==> src/rtl/pipe_ctrl_unit.sv <==
// pipe_ctrl_unit
// Decode-stage control unit for the pipelined RISC-V core. It decodes the
// IF/ID instruction into the control bundle, registers it into ID/EX,
// stalls MEM_LAT cycles on a load-use hazard, flushes on a taken branch and
// keeps a sticky illegal-opcode flag.
//
// Ports
//   clk, rst_n          clock, asynchronous active-low reset
//   if_id_valid/instr   instruction presented by the IF/ID register
//   branch_taken_ex     EX resolved a taken branch/jump this cycle
//   pc_write            PC update enable (combinational)
//   if_id_write         IF/ID load enable (combinational)
//   if_id_flush         clear IF/ID (combinational, = branch_taken_ex)
//   id_ex_*             registered control bundle and destination index
//   illegal             sticky flag, set by a valid undefined opcode
module pipe_ctrl_unit #(
    parameter int REG_ADDR_W = 5,
    parameter int ALUOP_W    = 2,
    parameter int MEM_LAT    = 1,
    parameter bit EN_JAL     = 1'b1
) (
    input  logic                  clk,
    input  logic                  rst_n,
    input  logic                  if_id_valid,
    input  logic [31:0]           if_id_instr,
    input  logic                  branch_taken_ex,
    output logic                  pc_write,
    output logic                  if_id_write,
    output logic                  if_id_flush,
    output logic                  id_ex_valid,
    output logic                  id_ex_alusrc,
    output logic                  id_ex_memtoreg,
    output logic                  id_ex_memread,
    output logic                  id_ex_memwrite,
    output logic                  id_ex_branch,
    output logic                  id_ex_jump,
    output logic                  id_ex_regwrite,
    output logic [ALUOP_W-1:0]    id_ex_aluop,
    output logic [REG_ADDR_W-1:0] id_ex_rd,
    output logic                  illegal
);

    localparam int CNT_W = $clog2(MEM_LAT) + 1;

    typedef enum logic {
        RUN   = 1'b0,
        STALL = 1'b1
    } state_t;

    state_t state_q, state_d;
    logic [CNT_W-1:0] cnt_q, cnt_d;

    // ctrl vector order: alusrc, memtoreg, memread, memwrite, branch, jump, regwrite
    logic [6:0]            ctrl_q;
    logic [ALUOP_W-1:0]    aluop_q;
    logic [REG_ADDR_W-1:0] rd_q;
    logic                  valid_q;
    logic                  illegal_q;

    logic [6:0]            opcode;
    logic [REG_ADDR_W-1:0] rd_f, rs1_f, rs2_f;
    logic [6:0]            dec_ctrl;
    logic [1:0]            dec_aluop;
    logic                  use_rs1, use_rs2, dec_undef;
    logic                  hazard;
    logic                  pc_en;
    logic                  issue;

    // Fields the decoder never looks at.
    logic unused_instr_bits;
    assign unused_instr_bits = ^{if_id_instr[31:25], if_id_instr[14:12]};

    assign opcode = if_id_instr[6:0];
    assign rd_f   = if_id_instr[7  +: REG_ADDR_W];
    assign rs1_f  = if_id_instr[15 +: REG_ADDR_W];
    assign rs2_f  = if_id_instr[20 +: REG_ADDR_W];

    always_comb begin
        dec_ctrl  = 7'b0000000;
        dec_aluop = 2'b00;
        use_rs1   = 1'b0;
        use_rs2   = 1'b0;
        dec_undef = 1'b0;
        case (opcode)
            7'b0110011: begin dec_ctrl = 7'b0000001; dec_aluop = 2'b10; use_rs1 = 1'b1; use_rs2 = 1'b1; end
            7'b0000011: begin dec_ctrl = 7'b1110001; use_rs1 = 1'b1; end
            7'b0100011: begin dec_ctrl = 7'b1001000; use_rs1 = 1'b1; use_rs2 = 1'b1; end
            7'b1100011: begin dec_ctrl = 7'b0000100; dec_aluop = 2'b01; use_rs1 = 1'b1; use_rs2 = 1'b1; end
            7'b0010011: begin dec_ctrl = 7'b1000001; use_rs1 = 1'b1; end
            7'b1101111: begin
                if (EN_JAL) dec_ctrl  = 7'b0000011;
                else        dec_undef = 1'b1;
            end
            7'b0000000: ;
            default:    dec_undef = 1'b1;
        endcase
    end

    // Load in EX whose destination is read by the instruction in ID.
    assign hazard = valid_q & ctrl_q[4] & (rd_q != '0) & if_id_valid &
                    ((use_rs1 & (rs1_f == rd_q)) | (use_rs2 & (rs2_f == rd_q)));

    always_comb begin
        state_d = state_q;
        cnt_d   = cnt_q;
        pc_en   = 1'b0;
        issue   = 1'b0;
        if (branch_taken_ex) begin
            // Flush wins over everything, including an ongoing stall.
            state_d = RUN;
            cnt_d   = '0;
            pc_en   = 1'b1;
        end else begin
            case (state_q)
                RUN: begin
                    if (hazard) begin
                        // The hazard cycle is itself the first bubble.
                        if (MEM_LAT > 1) begin
                            state_d = STALL;
                            cnt_d   = CNT_W'(MEM_LAT - 1);
                        end
                    end else begin
                        pc_en = 1'b1;
                        issue = if_id_valid;
                    end
                end
                STALL: begin
                    cnt_d = cnt_q - 1'b1;
                    if (cnt_q == CNT_W'(1)) state_d = RUN;
                end
                default: begin
                    state_d = RUN;
                    cnt_d   = '0;
                end
            endcase
        end
    end

    always_ff @(posedge clk or negedge rst_n) begin
        if (!rst_n) begin
            state_q   <= RUN;
            cnt_q     <= '0;
            valid_q   <= 1'b0;
            ctrl_q    <= '0;
            aluop_q   <= '0;
            rd_q      <= '0;
            illegal_q <= 1'b0;
        end else begin
            state_q   <= state_d;
            cnt_q     <= cnt_d;
            illegal_q <= illegal_q | (if_id_valid & dec_undef & ~branch_taken_ex);
            if (issue) begin
                valid_q <= 1'b1;
                ctrl_q  <= dec_ctrl;
                aluop_q <= ALUOP_W'(dec_aluop);
                rd_q    <= rd_f;
            end else begin
                valid_q <= 1'b0;
                ctrl_q  <= '0;
                aluop_q <= '0;
                rd_q    <= '0;
            end
        end
    end

    // Enables are held low for as long as reset is asserted.
    assign pc_write    = pc_en & rst_n;
    assign if_id_write = pc_en & rst_n;
    assign if_id_flush = branch_taken_ex;

    assign id_ex_valid    = valid_q;
    assign id_ex_alusrc   = ctrl_q[6];
    assign id_ex_memtoreg = ctrl_q[5];
    assign id_ex_memread  = ctrl_q[4];
    assign id_ex_memwrite = ctrl_q[3];
    assign id_ex_branch   = ctrl_q[2];
    assign id_ex_jump     = ctrl_q[1];
    assign id_ex_regwrite = ctrl_q[0];
    assign id_ex_aluop    = aluop_q;
    assign id_ex_rd       = rd_q;
    assign illegal        = illegal_q;

endmodule

==> config.mk <==
export PLATFORM = asap7
export DESIGN_NAME = pipe_ctrl_unit
export DESIGN_NICKNAME = d
export VERILOG_FILES = /design/src/rtl/pipe_ctrl_unit.sv
export SDC_FILE = /design/constraint.sdc
export NUM_CORES = 1
export LEC_CHECK = 0
export BUFFER_PORTS_ARGS = -buffer_cell BUFx4_ASAP7_75t_R
export CAP_MARGIN = 20
export CORE_ASPECT_RATIO = 0.7
export CORE_UTILIZATION = 46
export CORNER = TC
export CTS_CLUSTER_SIZE = 14
export DETAILED_ROUTE_END_ITERATION = 7
export MAX_ROUTING_LAYER = M5
export PLACE_DENSITY = 0.92
export SYNTH_ARGS = -nofsm -noshare
export SYNTH_HDL_FRONTEND = slang
export SYNTH_SLANG_ARGS = --single-unit
==> constraint.sdc <==
# times in ps, capacitances in fF
create_clock -name clk -period 310 [get_ports clk]
set_input_delay 31 -clock clk [delete_from_list [all_inputs] [get_ports clk]]
set_output_delay 31 -clock clk [all_outputs]
set_load 2 [all_outputs]
==> results of run 1 <==
[state kept, by name (all words and copies together), names as in the netlist]
name,count
illegal,1
cnt_q,1
id_ex_rd,5
state_q,1
id_ex_aluop,2
ctrl_q,5
id_ex_valid,1
[synth_stat cells (all sizes together)]
library cell,n,area share
NAND2,2,0.017
OR5,2,0.017
AND3,4,0.026
OA31,1,0.016
INV,21,0.067
AND4,4,0.031
XNOR2,8,0.092
DFFASRHQN,16,0.43
OA21,4,0.029
OR4,3,0.024
BUF,5,0.040
OAI21,1,0.0083
XOR2,2,0.023
AO21,3,0.020
NOR2,1,0.0063
AOI21,1,0.0083
OR3,2,0.013
OA211,1,0.0083
TIEHI,1,0.0031
AND5,3,0.025
AND2,9,0.081
OR2,1,0.013
[per-layer routing]
metal	vias up	GRT usage	share of wire
M1	410	-	-
M2	514	0.1158	0.36
M3	66	0.1384	0.48
M4	23	0.03746	0.10
M5	0	0.02244	0.054
M6	0	-	0
M7	-	-	0
[repair_timing]
action                                  4_1_cts  5_1_grt
pin swaps                                     5        0
hold endpoints to repair                     16        0
endpoints found under the setup margin        2        2
resized for setup                             4        0
hold buffers                                  1        0
setup buffers                                 1        1
[report_power, final]
part	switching (µW)	leakage (µW)	internal, µW	total [µW]
Combinational	12.9	0.0145	18.7	31.6
Clock	16.9	0.000205	10.1	26.9
Sequential	1.22	0.00239	37.3	38.5
Total	31.0	0.0171	66.0	97.0
[final timing paths]
kind	start	to	slack [ps]	cells past startpoint
worst max-delay path	id_ex_rd[4]$_DFF_PN0_	if_id_write	-28	6
worst max register to register	id_ex_rd[4]$_DFF_PN0_	ctrl_q[6]$_DFF_PN0_	15	5
worst min register to register	illegal$_DFF_PN0_	illegal$_DFF_PN0_	66	2
worst min-delay path	rst_n	id_ex_valid$_DFF_PN0_	3	2
max in group asynchronous	rst_n	ctrl_q[6]$_DFF_PN0_	290	2
min in group clk	if_id_instr[10]	id_ex_rd[3]$_DFF_PN0_	10	2
[per-stage QoR]
| stage | utilization | cells | instance area [µm²] |
|---|---|---|---|
| final | 0.7107 | 187 | 20.06 |
| after CTS | 0.7076 | 186 | 19.97 |
| after floorplan | - | 110 | 14.64 |
| after global placement | 0.6911 | 181 | 19.51 |
| after detailed placement | 0.6911 | 181 | 19.51 |
| after global routing | 0.7107 | 187 | 20.06 |
[worst max-delay path, cell delays in order, from the launching register on]
cell and delay [ps]:
DFFASRHQNx1_ASAP7_75t_R 75, XNOR2x2_ASAP7_75t_R 41, OR5x1_ASAP7_75t_R 49, OA31x2_ASAP7_75t_R 27, OA21x2_ASAP7_75t_R 24, OA21x2_ASAP7_75t_R 28, BUFx6f_ASAP7_75t_R 19
[logic make-up (layout without fill, tap and decap cells)]
group                  after synthesis  in the layout  synth area share
AND/OR/NAND/NOR                     31             31            0.2523
buffers and inverters               26             71            0.1064
flip-flops                          16             16            0.4338
AO/OA/AOI/OAI                       11             11           0.08968
XOR/XNOR                            10             10            0.1147
other                                1             16          0.003128
[cell type report]
class,instances,area [µm²]
Multi-Input combinational cell,52,6.386
Sequential cell,16,6.065
Clock buffer,3,0.2187
Tie cell,16,0.6998
Inverter,21,0.9331
Fill cell,146,8.165
Timing Repair Buffer,47,4.826
Tap cell,32,0.9331
==> flow_summary.toml, run 1 <==
[routing]
drt_pass1_iterations = 2
drt-m2-wl_um = 94
drt_drc_violations_left = 0
wl_per_cell_um = 1.396
vias = 1013
drt_initial_violations = 4
postRouteWirelength_um = 261
m3_layer_wire_length_in_the_routed_design_um = 126
ant_nets = 0
wl_m4_um = 26
viasPerCell = 5.417

[grt]
grt.overflow.total = 0
grt_util_all_layers = 0.08390
first_global_vias = 1087
grt_pass1_wl_um = 464
grt_max_degree = 18

[placement]
globalplace.congestion = 0.5893
placement.io_buffers = 44
dpl.hpwl_um = 232.5
preCtsSetupSlack_ps = 16.47

[clocking]
tritoncts = "built"
htreeDepth = 1
skew_pair_late_insertion_delay_ps = 43
cts.sinks = 16
max-clock-path-buffers = 2
clock_pin_slew_reported_for_the_worst_setup_and_hold_paths_after_clock_tree_synthesis_ps = 26
root_buffer = "BUFx2_ASAP7_75t_R"
cts_made_buffers = 3

[sta]
final.setup_skew_ps = 4.145
final-hold-violation-count = 0
fmax_ghz = 2.958
fin_tns_setup_ps = -55.98
tightestPinTransition_ps = 58.95
period_needed_ps = 338.1
grt_setup_unrepaired = "yes"
timing.final.ws_setup_ps = -28.07
timing.max_slew.rel_slack = 0.8158
slew_viol_final = 0
finalCritPeriodShare = 1.091
worst_hold_slack_ps = 3.401
report.final.setup_viol = 2

[finish]
layout-drive-gt1-share = 0.5419
final_cell_mix = "BUFx4_ASAP7_75t_R (42), INVx1_ASAP7_75t_R (20), DFFASRHQNx1_ASAP7_75t_R (16), TIEHIx1_ASAP7_75t_R (16), XNOR2x2_ASAP7_75t_R (8)"
antenna_cells = 0
syn2layout_area_growth_pct = 43.49
nets = 193
final_common_cell = "BUFx4_ASAP7_75t_R"

[worst_hold_path]
worstHoldPathType = "input port to async pin"

[outcome]
status = "complete, but fails checks"
failed_checks = "setup timing"

[critical_path]
critical_path_class = "register to output pin"
setup.worst_path.start_class = "register"
worstPathArrival_ps = 307
cp-end-kind = "output pin"
critical_path_fanout_max = 4
worst_ep_required_time_ps = 279

[floorplanning]
design.core.area_um2 = 28.23
initial_utilization = 0.4953
placement_rows = 16
die_w_um = 8.589
floorplan.die_area_um2 = 56.79
top_level_ports = 55
dieHeight_um = 6.612

[power]
fin_total_pwr_uw = 97.04
static_leak_uw = 0.01708
power-per-cell-area_nw_per_um2 = 4837
worst_case_vdd_ir_drop_uv = 1433

[synthesis]
yosysUniqueCellTypes = 30
ys_warn_count = 1
syn_inst = 95
synth_area_per_cell_um2 = 0.1472
synth_sequential_area_ratio = 0.4338
post_synth_instance_area_um2 = 13.98
ys_seq_elements = 16

[job]
max_cap_violations = 0
Note: power is estimated with default switching activity, not from simulation.
==> run 2: changes to the inputs <==
--- a/config.mk
+++ b/config.mk
@@ -8,12 +8,12 @@
 export BUFFER_PORTS_ARGS = -buffer_cell BUFx4_ASAP7_75t_R
 export CAP_MARGIN = 20
 export CORE_ASPECT_RATIO = 0.7
-export CORE_UTILIZATION = 46
+export CORE_UTILIZATION = 50
 export CORNER = TC
 export CTS_CLUSTER_SIZE = 14
 export DETAILED_ROUTE_END_ITERATION = 7
 export MAX_ROUTING_LAYER = M5
-export PLACE_DENSITY = 0.92
+export PLACE_DENSITY = 0.95
 export SYNTH_ARGS = -nofsm -noshare
 export SYNTH_HDL_FRONTEND = slang
 export SYNTH_SLANG_ARGS = --single-unit
==> constraint.sdc (replaced) <==
# times in ps, capacitances in fF
create_clock -name clk -period 440 [get_ports clk]
set_input_delay 44 -clock clk [delete_from_list [all_inputs] [get_ports clk]]
set_output_delay 44 -clock clk [all_outputs]
set_load 2 [all_outputs]
==> run 2 against run 1 <==
  * The run now ends clean
  * Register-to-register slack better by 130 ps
  * Sequential power down 30%
  * Hold slack improved by 11 ps
  * Critical path type unchanged
==> flow_summary.toml, run 2 (synthesized netlist as in run 1, its figures left out) <==
[outcome]
status = "finished clean"

[clocking]
max-clock-path-buffers = 2
skew_pair_late_insertion_delay_ps = 44
post_cts.resized_instances = 0
post_cts.repair.setup_buffers = 0
cts.sinks = 16
cts_made_buffers = 3
root_buffer = "BUFx2_ASAP7_75t_R"
clock_pin_slew_reported_for_the_worst_setup_and_hold_paths_after_clock_tree_synthesis_ps = 28
holdBufCountCts = 1
htreeDepth = 1
tritoncts = "built"

[routing]
postRouteWirelength_um = 271
drt_pass1_iterations = 3
wl_per_cell_um = 1.457
vias = 1007
ant_nets = 0
viasPerCell = 5.414
drt_initial_violations = 21
drt_drc_violations_left = 0

[critical_path]
reg2reg_setup_slack_ps = 141
setup.worst_path.start_class = "register"
rr_worst_depth = 5
r2r-end = "ctrl_q[6]$_DFF_PN0_"
worst_r2r_startpoint = "id_ex_rd[2]$_DFF_PN0_"
cp-end-kind = "output pin"
critical_path_class = "register to output pin"
critical_path_fanout_max = 5
worst_ep_required_time_ps = 396
worstPathArrival_ps = 318

[finish]
antenna_cells = 0
layout-drive-gt1-share = 0.5390
nets = 191
final_common_cell = "BUFx4_ASAP7_75t_R"
finalCoreUtilization = 0.7381
syn2layout_area_growth_pct = 42.86
final_cell_mix = "BUFx4_ASAP7_75t_R (44), INVx1_ASAP7_75t_R (20), DFFASRHQNx1_ASAP7_75t_R (16), TIEHIx1_ASAP7_75t_R (16), XNOR2x2_ASAP7_75t_R (8)"
multi_input_logic_area_um2 = 6.386
seqCellArea_um2 = 6.065
fillCellCount = 128

[grt]
first_global_vias = 1047
grt_pass1_wl_um = 446
grt.overflow.total = 0
grt_max_degree = 18
grt_util_all_layers = 0.08795

[sta]
final.setup_skew_ps = 3.524
finalCritPeriodShare = 0.8224
final-hold-violation-count = 0
fin_tns_setup_ps = 0
slew_viol_final = 0
report.final.setup_viol = 0
grt_setup_unrepaired = "no"
period_needed_ps = 361.9
tightestPinTransition_ps = 60.95
fmax_ghz = 2.763
timing.max_slew.rel_slack = 0.8095

[job]
max_cap_violations = 0

[floorplanning]
initial_utilization = 0.5167
design.core.area_um2 = 27.06
placement_rows = 16
top_level_ports = 55
floorplan.die_area_um2 = 53.45
dieHeight_um = 6.424
die_w_um = 8.320

[power]
power-per-cell-area_nw_per_um2 = 3839
worst_case_vdd_ir_drop_uv = 953.7
fin_total_pwr_uw = 76.69
static_leak_uw = 0.01682

[placement]
placement.io_buffers = 44
dpl.hpwl_um = 239.1
globalplace.congestion = 0.5000

[worst_hold_path]
worstHoldPathType = "input port to async pin"
==> run 2: worst max path at each step <==
stage / start / end / slack, ps / cells past startpoint
after floorplan: id_ex_rd[2]$_DFF_PN0_ / pc_write / 141 / 6
final: id_ex_rd[2]$_DFF_PN0_ / if_id_write / 78 / 6
after global routing: id_ex_rd[2]$_DFF_PN0_ / if_id_write / 70 / 6
after CTS: id_ex_rd[2]$_DFF_PN0_ / if_id_write / 76 / 6
after detailed placement: id_ex_rd[2]$_DFF_PN0_ / if_id_write / 130 / 6
after global placement: id_ex_rd[2]$_DFF_PN0_ / if_id_write / 133 / 6
==> run 2: where the power goes <==
part | total (µW) | internal [µW] | switching (µW)
Combinational | 21.7 | 12.7 | 8.95
Sequential | 27.1 | 26.2 | 0.892
Clock | 27.9 | 14.6 | 13.3
==> run 2: routing by layer <==
layer  global-route usage  wire [µm]  share of wire  up-vias
M1                      -          -              -      407
M2                 0.1221         91           0.34      504
M3                 0.1380        130           0.48       66
M4                0.03692         28           0.10       30
M5                0.03477         21          0.077        0
M6                      -          0              0        0
M7                      -          0              0        -
==> run 2: area by class of cell <==
type / instances / share of cell area
Multi-Input combinational cell: 52 / 0.3197
Tap cell: 32 / 0.04672
Timing Repair Buffer: 45 / 0.2285
Sequential cell: 16 / 0.3036
Tie cell: 16 / 0.03504
Inverter: 21 / 0.04672
Clock buffer: 4 / 0.01971
==> run 2: worst max-delay path, stage by stage (launching register included) <==
cell and delay (ps):
DFFASRHQNx1_ASAP7_75t_R 80, XNOR2x2_ASAP7_75t_R 44, OR5x1_ASAP7_75t_R 44, OA31x2_ASAP7_75t_R 30, OA21x2_ASAP7_75t_R 24, OA21x2_ASAP7_75t_R 24
BUFx4_ASAP7_75t_R 27
==> run 2: per-stage QoR <==
stage / cells / area [µm²] / worst slack (ps) / hold WS [ps]
floorplan: 110 / 14.64 / 141.4 / 22.84
global route: 186 / 19.97 / 69.67 / 12.30
finish: 186 / 19.97 / 78.12 / 14.08
CTS: 186 / 19.97 / 76.03 / 13.18
global placement: 181 / 19.51 / 133.3 / 51.72
detailed placement: 181 / 19.51 / 129.6 / 51.62
==> run 3: changes to the inputs <==
--- a/config.mk
+++ b/config.mk
@@ -5,15 +5,16 @@
 export SDC_FILE = /design/constraint.sdc
 export NUM_CORES = 1
 export LEC_CHECK = 0
+export ABC_AREA = 1
 export BUFFER_PORTS_ARGS = -buffer_cell BUFx4_ASAP7_75t_R
 export CAP_MARGIN = 20
 export CORE_ASPECT_RATIO = 0.7
-export CORE_UTILIZATION = 50
+export CORE_UTILIZATION = 43
 export CORNER = TC
 export CTS_CLUSTER_SIZE = 14
 export DETAILED_ROUTE_END_ITERATION = 7
 export MAX_ROUTING_LAYER = M5
-export PLACE_DENSITY = 0.95
+export PLACE_DENSITY = 0.89
 export SYNTH_ARGS = -nofsm -noshare
 export SYNTH_HDL_FRONTEND = slang
 export SYNTH_SLANG_ARGS = --single-unit
==> constraint.sdc (replaced) <==
# times in ps, capacitances in fF
create_clock -name clk -period 300 [get_ports clk]
set_input_delay 30 -clock clk [delete_from_list [all_inputs] [get_ports clk]]
set_output_delay 30 -clock clk [all_outputs]
set_load 2 [all_outputs]
==> run 3 against run 2 <==
  * Synthesized cell count up 22%
  * Wire length up 11%
  * Sequential power up 47%
  * Critical path depth unchanged
  * Cell area up 9.6%
  * Synthesized area up 11%
  * First-iteration DRC count down 71%
==> flow_summary.toml, run 3 <==
[power]
power.internal_uw = 78.53
static_leak_uw = 0.01693
power_frac_clock = 0.356
combinationalPowerShare = 0.299
fin_total_pwr_uw = 115.0
switching_share = 0.3171
total_switching_power_uw = 36.47
worst_case_vdd_ir_drop_uv = 1528
seqPwrFrac = 0.346
power-per-cell-area_nw_per_um2 = 5252

[placement]
globalplace.congestion = 0.5484
dpl.hpwl_um = 262.5
dp_cells = 207
preCtsSetupSlack_ps = 41.93
placement.io_buffers = 44

[sta]
final-hold-violation-count = 0
tightestPinTransition_ps = 96.54
slew_viol_final = 0
timing.final.ws_setup_ps = 3.141
timing.max_slew.rel_slack = 0.6983
fmax_ghz = 3.369
report.final.setup_viol = 0
final.setup_skew_ps = 3.361
period_needed_ps = 296.9
fin_tns_setup_ps = 0
finalCritPeriodShare = 0.9895
grt_setup_unrepaired = "yes"

[grt]
first_global_vias = 1202
grt_util_all_layers = 0.08232
grt_max_degree = 18
grt.overflow.total = 0
grt_pass1_wl_um = 524

[routing]
drt_pass1_iterations = 2
postRouteWirelength_um = 302
drt_initial_violations = 6
viasPerCell = 5.350
drt_drc_violations_left = 0
ant_nets = 0
wl_per_cell_um = 1.411
vias = 1145

[clocking]
htreeDepth = 1
root_buffer = "BUFx2_ASAP7_75t_R"
cts.sinks = 16
cts_made_buffers = 3
skew_pair_late_insertion_delay_ps = 44
tritoncts = "built"
max-clock-path-buffers = 2
clock_pin_slew_reported_for_the_worst_setup_and_hold_paths_after_clock_tree_synthesis_ps = 28
post_cts.resized_instances = 0

[synthesis]
yosys.area_share.xor_xnor = 0.08271
syn_inst = 116
synth_compound_gate_area_share = 0.08835
synth_area_per_cell_um2 = 0.1337
ys_seq_elements = 16
post-synth-top-count-cell = "INVx1_ASAP7_75t_R"
synth_top_area_cell = "DFFASRHQNx1_ASAP7_75t_R"
post_synth_instance_area_um2 = 15.51
top_ff_cell_synth = "DFFASRHQNx1_ASAP7_75t_R"
yosys-top-cells-area = "DFFASRHQNx1_ASAP7_75t_R (39%), NOR3x1_ASAP7_75t_R (12%), INVx1_ASAP7_75t_R (8.5%)"
synth_common_cells = "INVx1_ASAP7_75t_R (30), DFFASRHQNx1_ASAP7_75t_R (16), NOR3x1_ASAP7_75t_R (12)"
ys_warn_count = 1
netlist.area_leader.share = 0.3910
synth_sequential_area_ratio = 0.3910
yosysUniqueCellTypes = 23
synth_simple_gate_area_frac = 0.3026
synth_adder_area_share = 0
combinational_family_with_the_most_area_after_synthesis = "simple AND/OR/NAND/NOR gates"
postSynth.asyncResetShare = 1.000

[job]
max_cap_violations = 0

[outcome]
status = "finished clean"

[worst_hold_path]
worstHoldPathType = "input port to async pin"

[critical_path]
critical-path-top-cell-by-count = "AOI21x1_ASAP7_75t_R"
critical_path_class = "register to output pin"
worstPathCellList = "XOR2x2 -> AND3x1 -> AOI21x1 -> OAI21x1 -> AOI21x1 -> BUFx4"
worstPathArrival_ps = 267
cp-end-kind = "output pin"
worst_ep_required_time_ps = 270
slowest_delay_ps = 80
setup.worst_path.start_class = "register"
critical_path_fanout_max = 4
critPathSlowestCell = "DFFASRHQNx1_ASAP7_75t_R"

[floorplanning]
dieHeight_um = 7.025
design.core.area_um2 = 34.64
floorplan.die_area_um2 = 64.48
placement_rows = 18
top_level_ports = 55
initial_utilization = 0.4478
die_w_um = 9.179

[finish]
final_cell_mix = "BUFx4_ASAP7_75t_R (44), INVx1_ASAP7_75t_R (30), DFFASRHQNx1_ASAP7_75t_R (16), TIEHIx1_ASAP7_75t_R (16), NOR3x1_ASAP7_75t_R (12)"
nets = 215
final_common_cell = "BUFx4_ASAP7_75t_R"
antenna_cells = 0
syn2layout_area_growth_pct = 41.17
fillCellCount = 179
finalNonFillerCells = 214
layout-drive-gt1-share = 0.3933
[run 3: cell count changes in the layout (fill, tap and decap cells not counted), sizes merged, moves of 3 or more]
| cell | before | now |
|---|---|---|
| NOR2 | 1 | 5 |
| NOR3 | 0 | 12 |
| INV | 21 | 32 |
| XOR2 | 2 | 8 |
| BUF | 49 | 53 |
| XNOR2 | 8 | 0 |
| NAND2 | 2 | 7 |
| AND2 | 9 | 4 |
| AND5 | 3 | 0 |
| AOI21 | 1 | 4 |
| AND4 | 4 | 1 |
[run 3: final timing paths]
| check | from | endpoint | slack [ps] | cells after the start |
|---|---|---|---|---|
| setup / recovery | id_ex_rd[1]$_DFF_PN0_ | if_id_write | 3 | 6 |
| hold / removal | rst_n | ctrl_q[0]$_DFF_PN0_ | 1 | 2 |
| setup reg to reg | id_ex_rd[1]$_DFF_PN0_ | ctrl_q[1]$_DFF_PN0_ | 42 | 7 |
| hold reg to reg | cnt_q$_DFFE_PN0P_ | state_q$_DFF_PN0_ | 68 | 1 |
| max in group asynchronous | rst_n | id_ex_rd[0]$_DFF_PN0_ | 282 | 2 |
| min in group clk | if_id_instr[9] | id_ex_rd[2]$_DFF_PN0_ | 12 | 3 |
[run 3: cells by family after synthesis]
logic type / after synthesis
other: 1
AO/OA/AOI/OAI: 12
buffers and inverters: 38
XOR/XNOR: 8
flip-flops: 16
AND/OR/NAND/NOR: 41
[run 3: routing by layer]
metal	routed length (µm)	part of all wire	vias to the layer above	GRT usage
M4	27	0.089	26	0.02928
M1	-	-	456	-
M3	147	0.49	76	0.1351
M7	0	0	-	-
M2	106	0.35	587	0.1189
M5	21	0.070	0	0.02449
M6	0	0	0	-
[run 3: critical path: cells and delay by family (launching register included)]
family | cells | cell delay [ps]
AOI/OAI and AO/OA | 3 | 43
buffers and inverters | 1 | 30
and+or+nand+nor | 1 | 27
DFF | 1 | 80
xor gates and xnor gates | 1 | 43
[run 3: timing repair]
action / 4_1_cts / 5_1_grt
hold buffers: 1 / 0
endpoints found under the hold margin: 16 / 0
endpoints found under the setup margin: 2 / 2
pin swaps: 0 / 1
setup buffers: 1 / 1
cloned: 0 / 0
[run 3: power by group through the flow]
stage                     clock network, µW  logic [µW]  registers (µW)
after floorplan                           0        18.3            40.9
after global placement                    0        32.8            41.1
after detailed placement                  0        33.6            41.1
after CTS                              41.6        34.2            39.8
after global routing                   43.2        35.9            39.9
final                                  40.9        34.3            39.8
[run 3: final cells by class]
cell class	count	area, µm²	area share
multi-input combinational	61	7.348	0.3356
sequential	16	6.065	0.2770
timing repair buffer	49	4.913	0.2244
inverter	32	1.429	0.06525
tap	36	1.050	0.04794
tie	16	0.6998	0.03196
clock buffer	4	0.3937	0.01798
[run 3: metrics by stage]
stage          hold WS (ps)    util  cell area (µm²)
2_1_floorplan         8.837       -            16.17
3_3_place_gp          37.75  0.6136            21.26
3_5_place_dp          38.21  0.6136            21.26
4_1_cts               1.125  0.6296            21.81
5_1_grt              0.3188  0.6322            21.90
6_report              1.138  0.6322            21.90
